--- src/rtl/ps2_pkg.sv ---
// Shared types and constants for the PS/2 host-side transmitter and receiver.
package ps2_pkg;

    typedef enum logic [2:0] {
        ST_IDLE,
        ST_INHIBIT,
        ST_REQ,
        ST_SHIFT,
        ST_ACK,
        ST_WAIT_IDLE
    } ps2_tx_state_e;

    localparam logic [7:0] CMD_SET_LED = 8'hED;
    localparam logic [7:0] CMD_ENABLE  = 8'hF4;
    localparam logic [7:0] CMD_RESET   = 8'hFF;

    localparam int unsigned DEF_INHIBIT_CYC = 12000;
    localparam int unsigned DEF_TIMEOUT_CYC = 2000000;

    // Frame register holds data[7:0] plus parity at index 8; the stop bit is implicit.
    localparam int unsigned FRAME_W        = 9;
    localparam int unsigned BIT_W          = 4;
    localparam logic [3:0]  LAST_SHIFT_IDX = 4'd8;

    function automatic logic odd_parity(input logic [7:0] d);
        return ~^d;
    endfunction

endpackage

--- src/rtl/ps2_line_sync.sv ---
// Three-flop synchronizers for the PS/2 clock and data lines plus clock falling-edge detect.
module ps2_line_sync (
    input  logic clk,
    input  logic rst_n,
    input  logic ps2_clk,
    input  logic ps2_data,
    output logic clk_sync,
    output logic data_sync,
    output logic clk_fe_c
);

    logic [2:0] clk_sr;
    logic [2:0] data_sr;

    always_ff @(posedge clk or negedge rst_n) begin
        if (!rst_n) begin
            clk_sr  <= '0;
            data_sr <= '0;
        end else begin
            clk_sr  <= {clk_sr[1:0], ps2_clk};
            data_sr <= {data_sr[1:0], ps2_data};
        end
    end

    assign clk_sync  = clk_sr[2];
    assign data_sync = data_sr[2];
    // Stage 2 already low while stage 3 still high marks a falling edge.
    assign clk_fe_c  = ~clk_sr[1] & clk_sr[2];

endmodule

--- src/rtl/ps2_host_tx.sv ---
// PS/2 host-to-device command transmitter: inhibit, request-to-send, shift 10 bits, check ack.
module ps2_host_tx
    import ps2_pkg::*;
#(
    parameter int unsigned INHIBIT_CYC = DEF_INHIBIT_CYC,
    parameter int unsigned TIMEOUT_CYC = DEF_TIMEOUT_CYC
) (
    input  logic       clk,
    input  logic       rst,
    input  logic       ps2_clk_in,
    input  logic       ps2_data_in,
    output logic       ps2_clk_oe,
    output logic       ps2_data_oe,
    input  logic [7:0] tx_data,
    input  logic       tx_valid,
    output logic       tx_ready,
    output logic       busy,
    output logic       tx_done,
    output logic       tx_err
);

    localparam int unsigned CNT_MAX = (INHIBIT_CYC > TIMEOUT_CYC) ? INHIBIT_CYC : TIMEOUT_CYC;
    localparam int unsigned CNT_W   = $clog2(CNT_MAX + 1);
    localparam logic [CNT_W-1:0] INH_LAST = CNT_W'(INHIBIT_CYC - 1);
    localparam logic [CNT_W-1:0] TMO_LAST = CNT_W'(TIMEOUT_CYC - 1);

    logic clk_sync;
    logic data_sync;
    logic fe;

    ps2_line_sync u_sync (
        .clk      (clk),
        .rst_n    (rst),
        .ps2_clk  (ps2_clk_in),
        .ps2_data (ps2_data_in),
        .clk_sync (clk_sync),
        .data_sync(data_sync),
        .clk_fe_c (fe)
    );

    ps2_tx_state_e      state, state_n;
    logic [CNT_W-1:0]   cnt, cnt_n;
    logic [BIT_W-1:0]   bit_idx, bit_n, bit_inc;
    logic [FRAME_W-1:0] frame, frame_n;
    logic clk_oe_q, clk_oe_n;
    logic data_oe_q, data_oe_n;
    logic done_q, done_n;
    logic err_q, err_n;
    logic ready_q, ready_n;
    logic busy_q, busy_n;

    always_ff @(posedge clk or negedge rst) begin
        if (!rst) begin
            state     <= ST_IDLE;
            cnt       <= '0;
            bit_idx   <= '0;
            frame     <= '0;
            clk_oe_q  <= 1'b0;
            data_oe_q <= 1'b0;
            done_q    <= 1'b0;
            err_q     <= 1'b0;
            ready_q   <= 1'b0;
            busy_q    <= 1'b0;
        end else begin
            state     <= state_n;
            cnt       <= cnt_n;
            bit_idx   <= bit_n;
            frame     <= frame_n;
            clk_oe_q  <= clk_oe_n;
            data_oe_q <= data_oe_n;
            done_q    <= done_n;
            err_q     <= err_n;
            ready_q   <= ready_n;
            busy_q    <= busy_n;
        end
    end

    // Next state plus next values of every registered output.
    always_comb begin
        state_n   = state;
        cnt_n     = cnt;
        bit_n     = bit_idx;
        frame_n   = frame;
        clk_oe_n  = clk_oe_q;
        data_oe_n = data_oe_q;
        done_n    = 1'b0;
        err_n     = 1'b0;
        bit_inc   = bit_idx + BIT_W'(1);

        case (state)
            ST_IDLE: begin
                clk_oe_n  = 1'b0;
                data_oe_n = 1'b0;
                if (tx_valid && ready_q) begin
                    state_n   = ST_INHIBIT;
                    cnt_n     = '0;
                    frame_n   = {odd_parity(tx_data), tx_data};
                    clk_oe_n  = 1'b1;
                    data_oe_n = (INH_LAST == '0);
                end
            end
            ST_INHIBIT: begin
                if (cnt == INH_LAST) begin
                    state_n   = ST_REQ;
                    cnt_n     = '0;
                    clk_oe_n  = 1'b0;
                    data_oe_n = 1'b1;
                end else begin
                    cnt_n     = cnt + CNT_W'(1);
                    data_oe_n = (cnt_n == INH_LAST);
                end
            end
            ST_REQ: begin
                if (fe) begin
                    state_n   = ST_SHIFT;
                    bit_n     = '0;
                    data_oe_n = ~frame[0];
                end
            end
            ST_SHIFT: begin
                if (fe) begin
                    bit_n = bit_inc;
                    if (bit_idx == LAST_SHIFT_IDX) begin
                        state_n   = ST_ACK;
                        data_oe_n = 1'b0;
                    end else begin
                        data_oe_n = ~frame[bit_inc];
                    end
                end
            end
            ST_ACK: begin
                if (fe) begin
                    if (!data_sync) begin
                        state_n = ST_WAIT_IDLE;
                    end else begin
                        state_n = ST_IDLE;
                        err_n   = 1'b1;
                    end
                end
            end
            ST_WAIT_IDLE: begin
                if (clk_sync && data_sync) begin
                    state_n = ST_IDLE;
                    done_n  = 1'b1;
                end
            end
            default: state_n = ST_IDLE;
        endcase

        // Watchdog between device clock edges; a normal completion wins over a coincident timeout.
        if (state inside {ST_REQ, ST_SHIFT, ST_ACK, ST_WAIT_IDLE}) begin
            cnt_n = fe ? '0 : cnt + CNT_W'(1);
            if (!fe && !done_n && (cnt == TMO_LAST)) begin
                state_n   = ST_IDLE;
                err_n     = 1'b1;
                clk_oe_n  = 1'b0;
                data_oe_n = 1'b0;
            end
        end

        ready_n = (state_n == ST_IDLE) && !done_n && !err_n;
        busy_n  = (state_n != ST_IDLE);
    end

    assign ps2_clk_oe  = clk_oe_q;
    assign ps2_data_oe = data_oe_q;
    assign tx_done     = done_q;
    assign tx_err      = err_q;
    assign tx_ready    = ready_q;
    assign busy        = busy_q;

endmodule
--- config.mk ---
export PLATFORM = asap7
export DESIGN_NAME = ps2_host_tx
export DESIGN_NICKNAME = d
export VERILOG_FILES = /design/src/rtl/ps2_pkg.sv /design/src/rtl/ps2_line_sync.sv /design/src/rtl/ps2_host_tx.sv
export SDC_FILE = /design/constraint.sdc
export NUM_CORES = 1
export LEC_CHECK = 0
export BUFFER_PORTS_ARGS = -buffer_cell BUFx2_ASAP7_75t_R
export CORE_MARGIN = 1
export CORE_UTILIZATION = 26
export CORNER = TC
export CTS_BUF_LIST = BUFx2_ASAP7_75t_R BUFx4_ASAP7_75t_R BUFx8_ASAP7_75t_R
export CTS_CLUSTER_DIAMETER = 40
export DETAILED_ROUTE_END_ITERATION = 7
export GPL_TIMING_DRIVEN = 0
export PLACE_DENSITY_LB_ADDON = 0.15
export SETUP_SLACK_MARGIN = 20.0
export SLEW_MARGIN = 15
export SYNTH_ARGS = -nofsm -noshare
export SYNTH_HDL_FRONTEND = slang
export SYNTH_SLANG_ARGS = --single-unit
--- constraint.sdc ---
# times in ps, capacitances in fF
create_clock -name clk -period 460 [get_ports clk]
set_input_delay 23 -clock clk [delete_from_list [all_inputs] [get_ports clk]]
set_output_delay 23 -clock clk [all_outputs]
set_load 0.5 [all_outputs]
==> qor.txt, run 1 <==
RSZ-0062 raised after global routing: false
r2r startpoint: cnt[0]
Pwr Density: 6360 nW/um^2
Worst setup endpoint: cnt[20]
final core occ: 31.8%
gpl congestion: 0.515
RR Endpoint: cnt[20]
cell taking the most area after synthesis: DFFASRHQNx1
Cells after Synth: 327
clock slew at reported path FFs: 30 ps
critical path startpoint: cnt[0]
Hold WC Path Type: input port to asynchronous set/reset pin
Layout fillers: 806
area of the multi-input gates: 21.2 sq um
dpl hpwl: 675 um
Reg area: 18.6 sq um
P&R area growth vs syn: 19.9%
share of layout cells above drive strength 1: 26.0%
FFs w/ async S/R, synth: 100%
flops & latches, synth: 49
I/O pin cnt: 19
R2R cell count: 8
WL M2: 417 um
Avg Synthesized Cell Area: 0.132 sq um
CTS Root Cell: BUFx4
worst vdd ir: 1890 uV
CTS max path bufs: 2
Max Freq: 2.60 GHz
Pwr Total: 0.000330 W
M3 Wirelength: 432 um
Worst Path Arrival: 426 ps
core area: 163 sq um
Final Hold Slack: 0.200 ps
Synth top area share: 42.9%
CTS H-tree depth: 2
CTS tree: built
Clock Skew: 4.96 ps
Post-DRT Antenna Nets: 0
CTS Buf Count: 5
Synth area leaders: DFFASRHQNx1 (43%), AO21x1 (8.7%), INVx1 (4.6%)
Tot GR Track Use: 5.22%
setup violators final: 0
Setup CP Type: register to register
first-pass GRT wire length: 1490 um
# rows: 47
post-CTS resize count: 0
nets: 435
CP Max Fanout: 10
WL/cell: 1.81 um
Synth Warn #: 1
most common cell after layout, fill and taps aside: BUFx2
DIE AREA: 222 sq um
drt first-iter violations: 94
Cell Area, Synth: 43.3 sq um
largest net degree at the start of global routing: 50
vias in the first global route: 2975
most frequent cells in the layout: BUFx2 (54), DFFASRHQNx1 (49), TIEHIx1 (49), INVx1 (46), AO21x1 (43)
grt total ovfl: 0
Initial Utilization: 26.5%
Die Y: 14.9 um
max-cap violation count: 0
# DRC: 0
vias per inst: 6.33
slew margin rel.: 27.1%
register area share after synthesis: 42.9%
run status: completed
LEAKAGE: 38.7 nW
wirelength, routed: 934 um
final hold vios: 0
number of I/O port buffers: 18
Worst-Margin Slew: 233 ps
CP Launch Type: register
total negative slack: 0 ps
ys flop type: DFFASRHQNx1
clock sink count: 49
CP Data Required Time: 501 ps
TritonRoute pass-1 iters: 4
Horiz. Die Dim: 14.9 um
setup slack, reg-to-reg: 75 ps
M4 wire length: 60 um
period utilization: 83.7%
Vias: 3271
minimum clock period: 385 ps
Worst-Skew Late Latency: 61 ps
max-slew violations: 0
Yosys cell types: 29
Setup crit end kind: register
# diodes: 0
[Yosys cell counts, types with 3 or more instances]
cell / instances
OAI21x1: 9
OR4x1: 11
AND4x1: 13
AO21x1: 43
OR5x1: 4
OR2x2: 7
INVx1: 46
AO32x1: 4
NOR2x1: 19
OA211x2: 6
AND5x1: 4
OR3x1: 19
DFFASRHQNx1: 49
AO221x1: 3
BUFx2: 14
NAND2x1: 14
AND2x2: 6
OA21x2: 16
XNOR2x2: 8
AND3x1: 21
[power breakdown]
part           internal [W]  switching [W]
clock network     0.0000290      0.0000436
logic             0.0000591      0.0000576
registers          0.000121      0.0000199
[worst min-delay path by stage]
stage | start | endpoint | slack (ps)
after floorplan | rst | bit_idx[0] | 2
after global placement | ps2_data_in | u_sync.data_sr[0] | 28
after detailed placement | ps2_data_in | u_sync.data_sr[0] | 28
after CTS | rst | frame[7] | 5
after global routing | ps2_clk_in | u_sync.clk_sr[0] | 5
final | rst | frame[7] | 0.2
[state kept, by name (all words and copies together) (netlist names)]
name / flops
frame: 9
tx_ready: 1
cnt: 21
busy: 1
tx_done: 1
state: 3
u_sync.clk_sr: 3
ps2_clk_oe: 1
bit_idx: 4
ps2_data_oe: 1
tx_err: 1
u_sync.data_sr: 3
[cell type report]
type	count	area share, %
buffer	18	2.87
inverter	46	3.88
clock buffer	6	1.32
tap	94	5.28
multi-input combinational	213	40.8
tie	49	4.13
sequential	49	35.8
clock inverter	2	0.309
timing repair buffer	40	5.62
[per-layer routing]
metal / track usage, % / part of all wire (%) / up-vias
M1: - / - / 1279
M2: 12.7 / 45 / 1858
M3: 9.57 / 46 / 117
M4: 1.73 / 6.4 / 17
M5: 1.54 / 2.5 / 0
M6: 0 / 0 / 0
M7: 0 / 0 / -
[stage by stage]
step	instances	worst slack [ps]	cell area, sq um
2_1_floorplan	375	95.5	45.4
3_3_place_gp	487	79.6	49.4
3_5_place_dp	487	77.7	49.4
4_1_cts	517	75.9	51.9
5_1_grt	517	62.6	51.9
6_report	517	74.9	51.9
[what timing repair did]
item / CTS / global route
setup buffers: 0 / 0
hold buffers: 22 / 0
hold endpoints to repair: 10 / 0
[cells by family after synthesis]
logic type,after synthesis,synth area share [%]
AO/OA/AOI/OAI,86,20.4
buffers and inverters,64,8.08
XOR/XNOR,8,2.96
other,1,0.101
AND/OR/NAND/NOR,119,25.6
flip-flops,49,42.9
[worst max-delay path: stages, from the launching register on]
cell         delay [ps]
DFFASRHQNx1          83
OR5x1                56
BUFx6f               25
OR2x2                25
BUFx6f               21
OR4x1                54
OR3x1                46
OR3x1                36
AOI22x1              15
No activity file was read; power rests on OpenSTA's default activity.
==> inputs of run 2 (changes only) <==
clock period = 311 ps   (was 460 ps; I/O delays follow)
==> run 2 against run 1 <==
The run now ends with negative setup slack unresolved. Critical path depth up 1. Final cell count up 6.0%. Maximum frequency up 8.9%. Non-clock buffer count up 30. Sequential power up 43%. Register-to-register slack worse by 120 ps. Clock power up 33%. Die area unchanged. Sequential cell count unchanged. Utilization up 1.8 points. Sequential share of layout area down 2.0 points. Largest power group is now combinational cells.
==> qor.txt, run 2 (synthesis results as in run 1) <==
M3 Wirelength: 469 um (+8.6%)
DIE AREA: 222 sq um (unchanged)
R2R cell count: 9 (+1)
Worst Path Arrival: 398 ps (-28 ps)
drt first-iter violations: 86 (-8.5%)
Post-DRT Antenna Nets: 0 (unchanged)
CTS tree: built
wirelength, routed: 999 um (+7.0%)
r2r startpoint: cnt[2]
setup violators final: 19 (+19)
WL M2: 449 um (+7.7%)
Pwr Density: 9160 nW/um^2 (+44%)
core area: 163 sq um (unchanged)
number of cells after detailed placement: 487 (unchanged)
Pwr Total: 0.000503 W (+52%)
CP Launch Type: register
Tot GR Track Use: 5.53% (+0.31 points)
period utilization: 114% (+30 points)
CP Max Fanout: 6 (-4)
Hold Startpoint: tx_data[1]
gpl congestion: 0.521 (+1.1%)
worst vdd ir: 2610 uV (+38%)
Vias: 3451 (+5.5%)
vias per inst: 6.30 (-0.47%)
RR Endpoint: ps2_data_oe
Die Y: 14.9 um (unchanged)
M4 wire length: 56 um (-6.7%)
clock sink count: 49 (unchanged)
final hold vios: 0 (unchanged)
Area after DPL: 49.5 sq um (+0.12%)
# DRC: 0 (unchanged)
max FFs per register: 21 (unchanged)
setup slack, reg-to-reg: -43 ps (-118 ps)
I/O pin cnt: 19 (unchanged)
slew margin rel.: 30.1% (+2.9 points)
max-slew violations: 0 (unchanged)
clock slew at reported path FFs: 29 ps (-2 ps)
top flop regs: cnt (21), frame (9), bit_idx (4)
Hold WC Path Type: input port to register
Setup CP Type: register to register
Worst-Margin Slew: 224 ps (-9.37 ps)
Clock Skew: 4.01 ps (-0.944 ps)
most common cell after layout, fill and taps aside: BUFx2
run status: finished, violations left
# rows: 47 (unchanged)
first-pass GRT wire length: 1570 um (+5.6%)
minimum clock period: 354 ps (-31.5 ps)
failing checks: negative setup slack
TritonRoute pass-1 iters: 4 (unchanged)
WHS Endpoint: frame[1]
CTS Buf Count: 5 (unchanged)
Post-Layout Inst Area: 54.9 sq um (+5.8%)
CTS Root Cell: BUFx4
Most flops, register: cnt
final instance count without filler cells: 548 (+6.0%)
CTS max path bufs: 2 (unchanged)
nets: 466 (+7.1%)
vias in the first global route: 3100 (+4.2%)
Worst-Skew Late Latency: 61 ps (about the same)
grt total ovfl: 0 (unchanged)
Final WS setup: -42.6 ps (-118 ps)
Setup crit end kind: register
Horiz. Die Dim: 14.9 um (unchanged)
LEAKAGE: 45.1 nW (+17%)
Hold Path Stages: 4
CTS H-tree depth: 2 (unchanged)
max-cap violation count: 0 (unchanged)
Final Hold Slack: 7.07 ps (+6.87 ps)
Max Freq: 2.83 GHz (+8.9%)
RSZ-0062 raised after global routing: true
number of I/O port buffers: 18 (unchanged)
most frequent cells in the layout: BUFx2 (53), DFFASRHQNx1 (49), TIEHIx1 (49), INVx1 (44), AO21x1 (43)
Layout fillers: 844 (+4.7%)
share of layout cells above drive strength 1: 31.7% (+5.7 points)
CP Data Required Time: 355 ps (-146 ps)
WL/cell: 1.82 um (+0.91%)
Initial Utilization: 26.5% (unchanged)
total negative slack: -260 ps (-260 ps)
largest net degree at the start of global routing: 50 (unchanged)
P&R area growth vs syn: 26.8%
dpl hpwl: 671 um (-0.47%)
# diodes: 0 (unchanged)
run 2: worst max-delay path by stage:
| stage | startpoint | slack (ps) | cells after the start | end |
|---|---|---|---|---|
| finish | cnt[2] | -43 | 9 | ps2_data_oe |
| global route | cnt[2] | -51 | 9 | ps2_data_oe |
| CTS | cnt[2] | -42 | 9 | ps2_data_oe |
| detailed placement | cnt[0] | -69 | 8 | cnt[20] |
| global placement | cnt[0] | -69 | 8 | cnt[20] |
| floorplan | cnt[0] | -51 | 8 | cnt[20] |
run 2: per-stage QoR:
stage / util (%) / setup WS, ps
floorplan: - / -51.0
global placement: 30.4 / -68.8
detailed placement: 30.4 / -68.5
CTS: 33.2 / -42.4
global route: 33.7 / -51.3
finish: 33.7 / -42.6
run 2: layout make-up:
| class | count | area, sq um | share of cell area, % |
|---|---|---|---|
| multi-input combinational | 214 | 21.4 | 38.9 |
| sequential | 49 | 18.6 | 33.8 |
| timing repair buffer | 70 | 5.58 | 10.2 |
| tap | 94 | 2.74 | 4.99 |
| tie | 49 | 2.14 | 3.90 |
| inverter | 46 | 2.06 | 3.75 |
| buffer | 18 | 1.72 | 3.13 |
| clock buffer | 5 | 0.510 | 0.930 |
| clock inverter | 3 | 0.204 | 0.372 |
run 2: worst max-delay path: stages, from the launching register on:
cell	delay, ps
DFFASRHQNx1	79
OR5x1	53
BUFx6f	21
OR2x2	24
BUFx6f	17
OR4x1	44
BUFx3	26
OAI22x1	12
AND5x1	42
AO21x1	19
run 2: repair_timing:
item | in CTS | in global routing
endpoints found under the setup margin | 28 | 32
hold buffers | 25 | 0
pin swaps | 14 | 10
resized for setup | 10 | 3
hold endpoints to repair | 11 | 0
setup buffers | 17 | 7
cloned | 4 | 0
run 2: layer usage:
metal | global-route usage [%] | up-vias | part of all wire [%]
M1 | - | 1343 | -
M2 | 13.7 | 1970 | 45
M3 | 10.2 | 123 | 47
M4 | 1.66 | 15 | 5.6
M5 | 1.60 | 0 | 2.3
M6 | 0 | 0 | 0
M7 | 0 | - | 0
run 2: power breakdown:
part / internal, W / total [W] / switching (W)
sequential: 0.000179 / 0.000202 / 0.0000237
clock: 0.0000326 / 0.0000964 / 0.0000639
combinational: 0.000106 / 0.000204 / 0.0000978
total: 0.000317 / 0.000503 / 0.000185
